--- src/rtl/rv32i_pkg.sv ---
// Shared RV32I definitions: XLEN, the NOP used for flushed/empty slots, and the fetch buffer entry.
// Imported by the fetch stage, its buffer and the interface.
package rv32i_pkg;

  localparam int XLEN = 32;
  localparam logic [XLEN-1:0] NOP_INSTR = 32'h0000_0033;

  typedef struct packed {
    logic [XLEN-1:0] pc;
    logic [XLEN-1:0] instr;
  } fetch_entry_t;

  function automatic logic [XLEN-1:0] word_align(input logic [XLEN-1:0] a);
    return a & ~XLEN'(3);
  endfunction

endpackage

--- src/rtl/fetch_stage_if.sv ---
// Fetch stage boundary: hazard/redirect inputs, instruction-memory req/gnt/rvalid port, IF/ID outputs.
// Optional perf counters exist only when FETCH_PERF_CNT_EN is defined.
interface fetch_stage_if;
  import rv32i_pkg::*;

  logic            StallF;
  logic            PCSrcE;
  logic [XLEN-1:0] PCTargetE;
  logic            imem_req;
  logic [XLEN-1:0] imem_addr;
  logic            imem_gnt;
  logic            imem_rvalid;
  logic [XLEN-1:0] imem_rdata;
  logic [XLEN-1:0] InstrF;
  logic [XLEN-1:0] PCF;
  logic [XLEN-1:0] PCPlus4F;
  logic            ValidF;
`ifdef FETCH_PERF_CNT_EN
  logic [31:0]     perf_fetched;
  logic [31:0]     perf_dropped;
`endif

  modport master (
    input  StallF, PCSrcE, PCTargetE, imem_gnt, imem_rvalid, imem_rdata,
    output imem_req, imem_addr, InstrF, PCF, PCPlus4F, ValidF
`ifdef FETCH_PERF_CNT_EN
    , output perf_fetched, perf_dropped
`endif
  );

  modport slave (
    output StallF, PCSrcE, PCTargetE, imem_gnt, imem_rvalid, imem_rdata,
    input  imem_req, imem_addr, InstrF, PCF, PCPlus4F, ValidF
`ifdef FETCH_PERF_CNT_EN
    , input perf_fetched, perf_dropped
`endif
  );

endinterface

--- src/rtl/fetch_fifo.sv ---
// Prefetch buffer of {pc, instr} entries; head is visible combinationally, push/pop take effect at the edge.
// Flush empties it in one cycle; push into a full buffer is accepted only together with a pop.
module fetch_fifo
  import rv32i_pkg::*;
#(
  parameter  int DEPTH = 2,
  localparam int CW    = $clog2(DEPTH + 1)
) (
  input  logic         clk,
  input  logic         rst,
  input  logic         push,
  input  logic         pop,
  input  logic         flush,
  input  fetch_entry_t wdata,
  output fetch_entry_t rdata,
  output logic [CW-1:0] count,
  output logic         empty,
  output logic         full
);

  localparam int PW = (DEPTH > 1) ? $clog2(DEPTH) : 1;

  fetch_entry_t  mem [DEPTH];
  logic [PW-1:0] wr_ptr;
  logic [PW-1:0] rd_ptr;
  logic [CW-1:0] cnt;
  logic          do_push;
  logic          do_pop;

  function automatic logic [PW-1:0] ptr_next(input logic [PW-1:0] p);
    return (p == PW'(DEPTH - 1)) ? '0 : p + PW'(1);
  endfunction

  assign empty   = (cnt == '0);
  assign full    = (cnt == CW'(DEPTH));
  assign count   = cnt;
  assign do_pop  = pop && !empty;
  assign do_push = push && (!full || do_pop);
  assign rdata   = mem[rd_ptr];

  always_ff @(posedge clk or negedge rst) begin
    if (!rst) begin
      wr_ptr <= '0;
      rd_ptr <= '0;
      cnt    <= '0;
    end else if (flush) begin
      wr_ptr <= '0;
      rd_ptr <= '0;
      cnt    <= '0;
    end else begin
      if (do_push) wr_ptr <= ptr_next(wr_ptr);
      if (do_pop)  rd_ptr <= ptr_next(rd_ptr);
      cnt <= cnt + CW'(do_push) - CW'(do_pop);
    end
  end

  // Storage needs no reset: nothing is read while count is zero.
  always_ff @(posedge clk) begin
    if (do_push && !flush) mem[wr_ptr] <= wdata;
  end

endmodule

--- src/rtl/fetch_stage.sv ---
// RV32I IF stage: in-order imem requests, prefetch buffer, redirect flush with in-flight response dropping.
// Word presented the cycle after rvalid; issue throttled by outstanding+buffered <= FIFO_DEPTH; FETCH_PERF_CNT_EN adds counters.
module fetch_stage
  import rv32i_pkg::*;
#(
  parameter logic [XLEN-1:0] RESET_PC   = 32'h0000_0000,
  parameter int              FIFO_DEPTH = 2
) (
  input  logic          clk,
  input  logic          rst,
  fetch_stage_if.master bus
);

  localparam int CW = $clog2(FIFO_DEPTH + 1);
  localparam int OW = CW + 1;

  logic [XLEN-1:0] pc_req;
  logic [XLEN-1:0] resp_pc;
  logic [CW-1:0]   outstanding;
  logic [CW-1:0]   drop_cnt;

  logic [CW-1:0]   fifo_count;
  logic            fifo_empty;
  logic            fifo_full;
  fetch_entry_t    head;
  fetch_entry_t    push_entry;

  logic            redirect;
  logic [XLEN-1:0] target;
  logic            pop;
  logic            push;
  logic            dropping;
  logic            grant;
  logic            credit_ok;
  logic [OW-1:0]   occupancy;

  assign redirect = bus.PCSrcE;
  assign target   = word_align(bus.PCTargetE);
  assign pop      = !fifo_empty && !bus.StallF && !redirect;
  assign dropping = bus.imem_rvalid && (drop_cnt != '0);
  assign push     = bus.imem_rvalid && !dropping && !redirect;

  // The word leaving the buffer this cycle frees its slot, which is what sustains 1 instr/cycle.
  assign occupancy = OW'(outstanding) + OW'(fifo_count);
  assign credit_ok = (occupancy - OW'(pop)) < OW'(FIFO_DEPTH);

  assign bus.imem_req  = rst && credit_ok && !redirect;
  assign bus.imem_addr = pc_req;
  assign grant         = bus.imem_req && bus.imem_gnt;

  always_comb begin
    push_entry       = '0;
    push_entry.pc    = resp_pc;
    push_entry.instr = bus.imem_rdata;
  end

  fetch_fifo #(.DEPTH(FIFO_DEPTH)) u_fifo (
    .clk   (clk),
    .rst   (rst),
    .push  (push),
    .pop   (pop),
    .flush (redirect),
    .wdata (push_entry),
    .rdata (head),
    .count (fifo_count),
    .empty (fifo_empty),
    .full  (fifo_full)
  );

  always_ff @(posedge clk or negedge rst) begin
    if (!rst) begin
      pc_req      <= RESET_PC;
      resp_pc     <= RESET_PC;
      outstanding <= '0;
      drop_cnt    <= '0;
    end else if (redirect) begin
      // No grant can happen here, so whatever is still in flight after this cycle's rvalid is stale.
      pc_req      <= target;
      resp_pc     <= target;
      outstanding <= outstanding - CW'(bus.imem_rvalid);
      drop_cnt    <= outstanding - CW'(bus.imem_rvalid);
    end else begin
      if (grant)    pc_req   <= pc_req + XLEN'(4);
      if (push)     resp_pc  <= resp_pc + XLEN'(4);
      if (dropping) drop_cnt <= drop_cnt - CW'(1);
      outstanding <= outstanding + CW'(grant) - CW'(bus.imem_rvalid);
    end
  end

  always_comb begin
    bus.ValidF   = 1'b0;
    bus.InstrF   = NOP_INSTR;
    bus.PCF      = '0;
    bus.PCPlus4F = '0;
    if (!fifo_empty) begin
      bus.ValidF   = 1'b1;
      bus.InstrF   = head.instr;
      bus.PCF      = head.pc;
      bus.PCPlus4F = head.pc + XLEN'(4);
    end
  end

`ifdef FETCH_PERF_CNT_EN
  logic [31:0] perf_fetched_q;
  logic [31:0] perf_dropped_q;

  always_ff @(posedge clk or negedge rst) begin
    if (!rst) begin
      perf_fetched_q <= '0;
      perf_dropped_q <= '0;
    end else begin
      if (pop) perf_fetched_q <= perf_fetched_q + 32'd1;
      if (redirect)
        perf_dropped_q <= perf_dropped_q + 32'(fifo_count) + 32'(bus.imem_rvalid);
      else if (dropping)
        perf_dropped_q <= perf_dropped_q + 32'd1;
    end
  end

  assign bus.perf_fetched = perf_fetched_q;
  assign bus.perf_dropped = perf_dropped_q;
`endif

  a_no_rvalid_underflow: assert property (@(posedge clk) disable iff (!rst)
    !(bus.imem_rvalid && (outstanding == '0)));
  a_drop_within_outstanding: assert property (@(posedge clk) disable iff (!rst)
    drop_cnt <= outstanding);
  a_no_push_overflow: assert property (@(posedge clk) disable iff (!rst)
    !(push && fifo_full && !pop));

endmodule

--- src/flat_wrapper.sv ---
// flat-port wrapper written by rule: the top's interface ports become plain ports
module fetch_stage_flat import rv32i_pkg::*;
#(
  parameter logic [XLEN-1:0] RESET_PC   = 32'h0000_0000,
  parameter int              FIFO_DEPTH = 2
)
  (clk, rst, bus_StallF, bus_PCSrcE, bus_PCTargetE, bus_imem_gnt, bus_imem_rvalid, bus_imem_rdata, bus_imem_req, bus_imem_addr, bus_InstrF, bus_PCF, bus_PCPlus4F, bus_ValidF);
  fetch_stage_if bus_i ();
  input  logic clk;
  input  logic rst;
  input wire logic [$bits(bus_i.StallF)-1:0] bus_StallF;
  input wire logic [$bits(bus_i.PCSrcE)-1:0] bus_PCSrcE;
  input wire logic [$bits(bus_i.PCTargetE)-1:0] bus_PCTargetE;
  input wire logic [$bits(bus_i.imem_gnt)-1:0] bus_imem_gnt;
  input wire logic [$bits(bus_i.imem_rvalid)-1:0] bus_imem_rvalid;
  input wire logic [$bits(bus_i.imem_rdata)-1:0] bus_imem_rdata;
  output wire logic [$bits(bus_i.imem_req)-1:0] bus_imem_req;
  output wire logic [$bits(bus_i.imem_addr)-1:0] bus_imem_addr;
  output wire logic [$bits(bus_i.InstrF)-1:0] bus_InstrF;
  output wire logic [$bits(bus_i.PCF)-1:0] bus_PCF;
  output wire logic [$bits(bus_i.PCPlus4F)-1:0] bus_PCPlus4F;
  output wire logic [$bits(bus_i.ValidF)-1:0] bus_ValidF;
  assign bus_i.StallF = bus_StallF;
  assign bus_i.PCSrcE = bus_PCSrcE;
  assign bus_i.PCTargetE = bus_PCTargetE;
  assign bus_i.imem_gnt = bus_imem_gnt;
  assign bus_i.imem_rvalid = bus_imem_rvalid;
  assign bus_i.imem_rdata = bus_imem_rdata;
  assign bus_imem_req = bus_i.imem_req;
  assign bus_imem_addr = bus_i.imem_addr;
  assign bus_InstrF = bus_i.InstrF;
  assign bus_PCF = bus_i.PCF;
  assign bus_PCPlus4F = bus_i.PCPlus4F;
  assign bus_ValidF = bus_i.ValidF;
  fetch_stage #(.RESET_PC(RESET_PC), .FIFO_DEPTH(FIFO_DEPTH)) u_core (.clk(clk), .rst(rst), .bus(bus_i));
endmodule
--- config.mk ---
export PLATFORM = ihp-sg13g2
export DESIGN_NAME = fetch_stage_flat
export DESIGN_NICKNAME = d
export VERILOG_FILES = /design/src/rtl/rv32i_pkg.sv /design/src/rtl/fetch_stage_if.sv /design/src/rtl/fetch_fifo.sv /design/src/rtl/fetch_stage.sv /design/src/flat_wrapper.sv
export SDC_FILE = /design/constraint.sdc
export NUM_CORES = 1
export LEC_CHECK = 0
export BUFFER_PORTS_ARGS = -buffer_cell sg13g2_buf_2
export CAP_MARGIN = 5
export CORE_UTILIZATION = 25
export CTS_BUF_LIST = sg13g2_buf_2 sg13g2_buf_4 sg13g2_buf_8
export CTS_CLUSTER_DIAMETER = 200
export DETAILED_ROUTE_END_ITERATION = 10
export PLACE_DENSITY = 0.51
export SKIP_CTS_REPAIR_TIMING = 1
export SLEW_MARGIN = 20
export SYNTH_ARGS = -nofsm -noshare
export SYNTH_HDL_FRONTEND = slang
export SYNTH_HIERARCHICAL = 1
export SYNTH_SLANG_ARGS = --single-unit
export TNS_END_PERCENT = 20
--- constraint.sdc ---
create_clock -name clk -period 3.5 [get_ports clk]
set_clock_uncertainty 0.2 [all_clocks]
set_input_delay 0.35 -clock clk [delete_from_list [all_inputs] [get_ports clk]]
set_output_delay 0.35 -clock clk [all_outputs]
set_load 0.03 [all_outputs]
==> results.md, run 1 <==
- Outcome: complete, but fails checks
- Failing checks: max-fanout violations
- Syn_area_per_cell: around 19 um2
- Cts bufs inserted: slightly below 50
- Clk sinks: roughly 200
- Area delta synth->final: 19.8%
- Crit-path cells: buf_1 -> buf_2 -> mux2_1 -> nand4_1 -> nor4_2 -> nand4_1 -> xor2_1 -> nor2_1 -> buf_2
- Clk root buf: buf_8
- Drt drc: 0
- Die Width: about 320 um
- CP peak stage delay: 0.50 ns
- CP Launch Type: flop
- Total GRT Usage: 0.0579
- Largest net degree at the start of global routing: 17
- Initial Util: 0.254
- Vias in the first global route: 9224
- Port bufs: roughly 200
- Synthesized netlist cell count: around 1.1k
- Fin crit period: a little over 3 ns
- DR iter-0 viols: about 340
- Share of layout cells above drive strength 1: 0.171
- VDD IR max: 4400 uV
- Final non-filler cell total: roughly 1.5k
- Total grt overflow: 0
- DR WL Metal4: between 200 and 250 um
- Max-slew headroom: 0.728
- Cell area after synthesis: roughly 0.02 mm2
- Placer Congestion: approximately 0.52
- Total Wirelength: 45.1 mm
- Max-fanout violation count: 1
- Die area: ~0.10 mm2
- Critical path fanouts, max: 8
- Placed cell count: 1422
- Total power: about 0.0079 W
- Max cap viols: 0
- Slew at the pin closest to its max-slew limit: ~0.7 ns
- Yosys warnings: 5
- Initial antenna violation count: 0
- Slack of the critical path: ~0.41 ns
- Post-place setup slack: ~0.70 ns
- Critical Path Sink Type: output port
- PD cells: between 300 and 400 mW/mm2
- Final layout net count: around 1.6k
- Slowest stage cell, crit path: nor4_2
- Metal3 wire length: roughly 22 mm
- Routed length per instance: 30.2 um
- I/O pin count: 200
- Placed wire-length estimate: about 36 mm
- Clk slew on worst S/H paths: around 0.03 ns
- Vias: around 8.5k
- H-tree depth: 5
- Final period util: 0.882
- HP Class: primary input to flop
- Final Hold Fails: 0
- Clk buf depth: 3
- Type of the worst setup path: flop to output port
- Placeable Area: just under 0.08 mm2
- First-pass GRT wire length: ~67 mm
- Final core area utilization: 0.304
- Final setup viols: 0
- Mean number of vias per cell: 5.69
- CTS tree: built
- Peak Freq: 324 MHz
- Leakage power: around 3600 nW
- Die Y: around 320 um
- Antenna viol nets, final: 0
- Wl on Metal2: around 23 mm
- Tapcell count: 0
- Total iterations of the first detailed-routing run: 4
- Worst-Skew Late Latency: ~0.32 ns
- Data required, critical path: slightly below 3 ns
- Count of final max-slew check failures: 0
- Critical path data arrival time: between 2 and 3 ns
- Num rows: 74
- Setup TNS: 0 ns
- RSZ-0062 raised after global routing: no
- N_diodes: 0
==> area by class of cell <==
type,instances,area (um2)
Clock buffer,49,1160
Clock inverter,4,21.8
Fill cell,5286,55100
Inverter,61,332
Multi-Input combinational cell,733,9170
Sequential cell,196,9600
Tie cell,134,973
Timing Repair Buffer,316,2820
==> routing by layer <==
layer | vias to the layer above | part of all wire | global-route usage
Metal2 | 3855 | 0.50 | 0.131
Metal5 | - | 0 | 0
Metal3 | 58 | 0.49 | 0.102
Metal1 | 4587 | - | -
Metal4 | 0 | 0.0049 | 0
==> cells in the final DEF, fill, tap and decap left out, types with 20 or more instances in the layout <==
cell / count
mux2_1: 213
buf_2: 199
dfrbpq_1: 196
tiehi: 128
buf_1: 99
nor2_1: 89
inv_1: 65
nor2b_1: 64
nand2_1: 50
buf_8: 49
nor4_1: 31
xor2_1: 27
o21ai_1: 26
nand4_1: 25
xnor2_1: 25
a221oi_1: 22
and3_1: 20
==> worst max-delay path: cells and delay by family (launching register included) <==
| family | cells | cell delay [ns] |
|---|---|---|
| AND/OR/NAND/NOR | 4 | 1.05 |
| buffers and inverters | 3 | 0.60 |
| flip-flops | 1 | 0.28 |
| multiplexers | 1 | 0.17 |
| XOR/XNOR | 1 | 0.14 |
==> state kept, by name (all words and copies together), names as in the netlist <==
signal / cells
u_core/u_fifo/mem: 128
u_core/bus.imem_addr: 30
u_core/resp_pc: 30
u_core/drop_cnt: 2
u_core/outstanding: 2
u_core/u_fifo/count: 2
u_core/u_fifo/rd_ptr: 1
u_core/u_fifo/wr_ptr: 1
==> where the power goes <==
group	total (W)	switching, W	internal, W
combinational	0.00184	0.000871	0.000967
clock	0.00168	0.000649	0.00103
sequential	0.00436	0.000293	0.00407
total	0.00788	0.00181	0.00606
==> final timing paths <==
path / cells past startpoint / start / slack, ns / end
max in group asynchronous: 6 / rst / 1.85 / u_core/resp_pc[11]$_DFFE_PN0P_
worst min-delay path: 3 / bus_PCTargetE[13] / 0.03 / u_core/bus.imem_addr[13]$_DFFE_PN0P_
min in group asynchronous: 1 / rst / 0.05 / u_core/bus.imem_addr[27]$_DFFE_PN0P_
worst max register to register: 8 / u_core/u_fifo/count[1]$_DFF_PN0_ / 0.97 / u_core/bus.imem_addr[27]$_DFFE_PN0P_
worst min register to register: 2 / u_core/drop_cnt[1]$_DFFE_PN0P_ / 0.11 / u_core/drop_cnt[1]$_DFFE_PN0P_
worst max-delay path: 9 / u_core/u_fifo/rd_ptr$_DFFE_PN0P_ / 0.41 / bus_PCPlus4F[29]
==> per-stage QoR <==
step / hold WS, ns / cell area [um2]
after CTS: -0.0259 / 23800
after floorplan: 0.0887 / 21100
after global placement: 0.106 / 22600
final: 0.0312 / 24100
after global routing: 0.000677 / 24100
after detailed placement: 0.109 / 22600
Power figures use the tool's default switching activity.
==> run 2: changes to the inputs <==
Settings changed: CORE_UTILIZATION 25 to 30, PLACE_DENSITY 0.51 to 0.57.
==> results.md, run 2 (synthesized netlist as in run 1, its figures left out) <==
- Final non-filler cell total: 1479 (-0.94%)
- Initial antenna violation count: 0 (unchanged)
- Clk sinks: 196 (unchanged)
- Vias in the first global route: 9000 (-2.4%)
- Power share of the combinational group: 0.232 (about the same)
- Clk buf depth: 3 (unchanged)
- Max cap viols: 0 (unchanged)
- DR iter-0 viols: 322 (-5.6%)
- Outcome: complete, but fails checks
- Drt drc: 0 (unchanged)
- DR WL Metal4: 326 um (+46%)
- Hold_ws: 0.0332 ns (+0.00198 ns)
- Routed length per instance: 28.9 um (-4.4%)
- VDD IR max: 6390 uV (+45%)
- Reg power frac: 0.555 (+0.002)
- Mean number of vias per cell: 5.70 (+0.12%)
- Clk root buf: buf_8
- Port bufs: 195 (unchanged)
- Leakage power: 2770 nW (-22%)
- Highest routed layer: Metal5
- Placeable Area: 0.0664 mm2 (-16%)
- Number of flip-flops under the largest register name: 128 (unchanged)
- RSZ-0062 raised after global routing: no
- Leading cell types in the layout, fill and taps excluded: mux2_1, buf_2, dfrbpq_1
- Worst-Skew Late Latency: 0.32 ns (about the same)
- Initial Util: 0.303 (+0.0491)
- Vias: 8430 (-0.82%)
- HP Class: primary input to flop
- PD cells: 328 mW/mm2 (+0.33%)
- Die Width: 294 um (-7.8%)
- Critical Path Sink Type: output port
- Most Frequent Cell on Critical Path: buf_1
- Setup TNS: 0 ns (unchanged)
- Tapcell count: 0 (unchanged)
- CP peak stage delay: 0.30 ns (-0.20 ns)
- H-tree depth: 5 (unchanged)
- Placer Congestion: 0.506 (-1.8%)
- Wl on Metal2: 21.6 mm (-4.8%)
- Failing checks: max-fanout violations
- Switching Power: 0.00179 W (-1.4%)
- Final layout net count: 1547 (-0.90%)
- Die area: 0.0863 mm2 (-15%)
- Placed cell count: 1416 (-0.42%)
- Clk slew on worst S/H paths: 0.03 ns (about the same)
- Slowest stage cell, crit path: dfrbpq_1
- Final period util: 0.891 (+0.00808)
- Final Hold Fails: 0 (unchanged)
- Data required, critical path: 2.95 ns (about the same)
- Max-slew headroom: 0.737 (+0.00928)
- Num rows: 68 (-8.1%)
- Die Y: 294 um (-7.8%)
- Internal power: 0.00606 W (about the same)
- Total GRT Usage: 0.0647 (+0.00675)
- Total iterations of the first detailed-routing run: 4 (unchanged)
- CP Launch Type: flop
- CTS tree: built
- Most flops, register: u_core/u_fifo/mem
- Area delta synth->final: 18.9%
- Count of final max-slew check failures: 0 (unchanged)
- Slew at the pin closest to its max-slew limit: 0.660 ns (-0.0233 ns)
- Critical path fanouts, max: 8 (unchanged)
- Total grt overflow: 0 (unchanged)
- Most common cell after layout, fill and taps aside: mux2_1
- Type of the worst setup path: flop to output port
- Peak Freq: 321 MHz (-0.91%)
- Sw frac: 0.228 (-0.00228)
- Share of layout cells above drive strength 1: 0.172 (+0.000271)
- First-pass GRT wire length: 64.5 mm (-4.0%)
- Largest net degree at the start of global routing: 17 (unchanged)
- Total Wirelength: 42.7 mm (-5.3%)
- Placed wire-length estimate: 34.3 mm (-5.1%)
- Crit-path cells: buf_1 -> buf_1 -> buf_1 -> mux2_1 -> and4_1 -> nand4_1 -> nor4_1 -> nand2_1 -> mux2_1 -> buf_2
- I/O pin count: 200 (unchanged)
- Clock Power Share: 0.213 (about the same)
- Cts bufs inserted: 49 (unchanged)
- Max-fanout violation count: 1 (unchanged)
- Critical path data arrival time: 2.57 ns (+0.03 ns)
- Fin crit period: 3.12 ns (+0.0283 ns)
- Metal3 wire length: 20.7 mm (-6.4%)
- Antenna viol nets, final: 0 (unchanged)
- Final setup viols: 0 (unchanged)
- N_diodes: 0 (unchanged)
-- run 2: cell types whose count changed in the layout (fill, tap and decap cells not counted) --
cell           before  now
buf_4               0    1
buf_1              99   95
buf_2             199  196
dlygate4sd3_1      18   10
-- run 2: final cells by class --
cell class | instances | area [um2]
fill | 4242 | 42500
sequential | 196 | 9600
multi-input combinational | 733 | 9170
timing repair buffer | 302 | 2650
clock buffer | 49 | 1160
tie | 134 | 973
inverter | 61 | 332
clock inverter | 4 | 21.8
-- run 2: per-stage QoR --
step	total power (W)	cell area, um2	setup slack (ns)	utilization
floorplan	0.00572	21100	1.11	-
global placement	0.00618	22600	0.711	0.340
detailed placement	0.00622	22600	0.700	0.340
CTS	0.00792	23700	0.317	0.358
global route	0.00823	23900	0.127	0.360
finish	0.00785	23900	0.383	0.360
-- run 2: layer usage --
metal	global-route usage	vias up
Metal1	-	4569
Metal2	0.148	3773
Metal3	0.113	86
Metal4	0	2
Metal5	0	-
-- run 2: power by group through the flow --
| stage | registers [W] | clock network (W) | logic [W] |
|---|---|---|---|
| 6_report | 0.00436 | 0.00167 | 0.00182 |
| 5_1_grt | 0.00443 | 0.00179 | 0.00200 |
| 4_1_cts | 0.00437 | 0.00171 | 0.00184 |
| 3_5_place_dp | 0.00440 | 0 | 0.00182 |
| 3_3_place_gp | 0.00438 | 0 | 0.00180 |
| 2_1_floorplan | 0.00432 | 0 | 0.00140 |
-- run 2: worst paths after layout --
| kind | startpoint | to | slack (ns) | cells after the start |
|---|---|---|---|---|
| worst min-delay path | bus_PCTargetE[24] | u_core/resp_pc[24]$_DFFE_PN0P_ | 0.03 | 3 |
| worst max register to register | u_core/u_fifo/count[1]$_DFF_PN0_ | u_core/u_fifo/mem[1][53]$_DFFE_PP_ | 1.03 | 8 |
| worst max-delay path | u_core/u_fifo/rd_ptr$_DFFE_PN0P_ | bus_PCPlus4F[31] | 0.38 | 10 |
| worst min register to register | u_core/u_fifo/mem[1][59]$_DFFE_PP_ | u_core/u_fifo/mem[1][59]$_DFFE_PP_ | 0.11 | 1 |
| max in group asynchronous | rst | u_core/resp_pc[10]$_DFFE_PN0P_ | 1.81 | 6 |
| min in group asynchronous | rst | u_core/resp_pc[6]$_DFFE_PN0P_ | 0.10 | 1 |
-- run 2: critical path: cells and delay by family, from the launching register on --
kind / cells / cell delay, ns
simple gates: 4 / 0.75
mux: 2 / 0.38
flops: 1 / 0.30
buf+inv: 4 / 0.82
==> run 3: changes to the inputs <==
Settings changed: CORE_UTILIZATION 30 to 63, PLACE_DENSITY 0.57 to 0.95.
==> results.md, run 3 (synthesized netlist as in run 1, its figures left out) <==
- Num rows: 46 (-32%)
- Share of layout cells above drive strength 1: 0.170 (-0.00135)
- Clk root buf: buf_8
- Final layout net count: 1547 (unchanged)
- R2R Path Start: u_core/u_fifo/count[1]$_DFF_PN0_
- Fin crit period: 3.07 ns (-0.0447 ns)
- CP peak stage delay: 0.28 ns (-0.02 ns)
- Peak Freq: 325 MHz (+1.5%)
- Final period util: 0.878 (-0.0128)
- Max-slew headroom: 0.761 (+0.0241)
- Metal2 Use GR: 0.294 (+0.146)
- Critical Path Sink Type: output port
- Total grt overflow: 0 (unchanged)
- Die area: 0.0456 mm2 (-47%)
- WP buf/inv: 4 (unchanged)
- VDD IR max: 6520 uV (+2.0%)
- Placeable Area: 0.0310 mm2 (-53%)
- Critical path fanouts, max: 8 (unchanged)
- Critical path data arrival time: 2.52 ns (-0.05 ns)
- Crit. Startpoint: u_core/u_fifo/rd_ptr$_DFFE_PN0P_
- Multi-input logic area: 0.00917 mm2 (unchanged)
- Total iterations of the first detailed-routing run: 5 (+1)
- Clk sinks: 196 (unchanged)
- I/O pin count: 200 (unchanged)
- Outcome: complete, but fails checks
- Leakage power: 622 nW (-78%)
- Cts bufs inserted: 49 (unchanged)
- Placed wire-length estimate: 32.3 mm (-5.8%)
- Placed cell count: 1417 (+0.071%)
- Vias: 8985 (+6.6%)
- Crit-path cells: buf_1 -> buf_1 -> buf_1 -> mux2_1 -> and4_1 -> nand4_1 -> nor4_1 -> nand2_1 -> mux2_1 -> buf_2
- Leading cell types in the layout, fill and taps excluded: mux2_1, dfrbpq_1, buf_2
- Drt drc: 0 (unchanged)
- N_diodes: 0 (unchanged)
- CTS tree: built
- Top delay family on crit path: buffers and inverters
- Initial antenna violation count: 0 (unchanged)
- Most common cell after layout, fill and taps aside: mux2_1
- Routed length per instance: 27.8 um (-3.9%)
- Metal3 Use GR: 0.182 (+0.0691)
- Slew at the pin closest to its max-slew limit: 0.599 ns (-0.0604 ns)
- Slowest stage cell, crit path: nor4_1
- Reg area: 0.00960 mm2 (unchanged)
- Max cap viols: 0 (unchanged)
- Crit path to: bus_PCPlus4F[31]
- Clk buf depth: 3 (unchanged)
- Count of final max-slew check failures: 0 (unchanged)
- Clk slew on worst S/H paths: 0.03 ns (about the same)
- Type of the worst setup path: flop to output port
- Final Hold Fails: 0 (unchanged)
- PD cells: 331 mW/mm2 (+0.68%)
- Reg2Reg Setup Slack: 0.99 ns (-0.04 ns)
- Failing checks: max-fanout violations
- HP Class: primary input to flop
- Total GRT Usage: 0.117 (+0.0525)
- Tapcell count: 0 (unchanged)
- Area delta synth->final: 18.9% (about the same)
- DR iter-0 viols: 548 (+70%)
- Port bufs: 195 (unchanged)
- RR Endpoint: u_core/u_fifo/mem[1][50]$_DFFE_PP_
- Vias in the first global route: 8995 (-0.056%)
- Placer Congestion: 0.575 (+14%)
- Final non-filler cell total: 1479 (unchanged)
- Die Width: 214 um (-27%)
- Initial Util: 0.649 (+0.346)
- Antenna viol nets, final: 0 (unchanged)
- Total Wirelength: 41.0 mm (-3.9%)
- Final setup viols: 0 (unchanged)
- Mean number of vias per cell: 6.08 (+6.6%)
- RSZ-0062 raised after global routing: no
- Setup TNS: 0 ns (unchanged)
- WP depth: 10 (unchanged)
- Data required, critical path: 2.95 ns (about the same)
- CP Launch Type: flop
- Number of flip-flops under the largest register name: 128 (unchanged)
- R2R depth: 8 (unchanged)
- Most flops, register: u_core/u_fifo/mem
- Most Frequent Cell on Critical Path: buf_1
- First-pass GRT wire length: 62.4 mm (-3.1%)
- Die Y: 214 um (-27%)
- Max-fanout violation count: 1 (unchanged)
- GR peak layer: Metal2
- Largest net degree at the start of global routing: 17 (unchanged)
- H-tree depth: 5 (unchanged)
- Worst-Skew Late Latency: 0.32 ns (about the same)
- # fillers: 1195 (-72%)
- Metal4 Use GR: 0.00436 (+0.00436)
-- run 3: final cells by class --
cell class / count / share of cell area
Timing Repair Buffer: 302 / 0.110
Multi-Input combinational cell: 733 / 0.384
Clock buffer: 49 / 0.0484
Sequential cell: 196 / 0.402
Tie cell: 134 / 0.0407
Inverter: 61 / 0.0139
Clock inverter: 4 / 0.000912
-- run 3: how the worst min path moves through the flow --
stage / startpoint / end / slack [ns] / cells after the start
floorplan: u_core/drop_cnt[1]$_DFFE_PN0P_ / u_core/drop_cnt[1]$_DFFE_PN0P_ / 0.09 / 2
global placement: u_core/drop_cnt[1]$_DFFE_PN0P_ / u_core/drop_cnt[1]$_DFFE_PN0P_ / 0.11 / 2
detailed placement: u_core/u_fifo/mem[1][8]$_DFFE_PP_ / u_core/u_fifo/mem[1][8]$_DFFE_PP_ / 0.11 / 1
CTS: bus_PCTargetE[4] / u_core/resp_pc[4]$_DFFE_PN0P_ / 0.02 / 3
global route: bus_PCTargetE[18] / u_core/resp_pc[18]$_DFFE_PN0P_ / 0.0009 / 2
finish: bus_imem_rdata[8] / u_core/u_fifo/mem[0][8]$_DFFE_PP_ / 0.04 / 2
-- run 3: where the power goes --
part / internal [W] / total [W] / switching, W
logic: 0.000960 / 0.00185 / 0.000893
clock network: 0.00103 / 0.00165 / 0.000624
registers: 0.00407 / 0.00439 / 0.000323
-- run 3: worst reg2reg max path: stages, from the launching register on --
cell	delay (ns)
dfrbpq_1	0.25
nor2_1	0.19
or3_1	0.26
inv_1	0.12
o21ai_1	0.18
nor3_2	0.40
buf_1	0.28
buf_1	0.29
mux2_1	0.23
-- run 3: per-layer routing --
metal / wire length (um) / part of all wire / vias up
Metal4: 2170 / 0.053 / 5
Metal1: - / - / 4571
Metal3: 17900 / 0.44 / 355
Metal2: 20900 / 0.51 / 4054
Metal5: 28 / 0.00068 / -
-- run 3: per-stage QoR --
stage	utilization	instance area, um2	hold slack [ns]	power (W)	setup WS, ns
floorplan	-	21100	0.0887	0.00572	1.11
global placement	0.728	22600	0.107	0.00610	0.853
detailed placement	0.728	22600	0.110	0.00623	0.798
CTS	0.766	23700	0.0163	0.00789	0.417
global route	0.771	23900	0.000879	0.00820	0.203
finish	0.771	23900	0.0381	0.00790	0.428
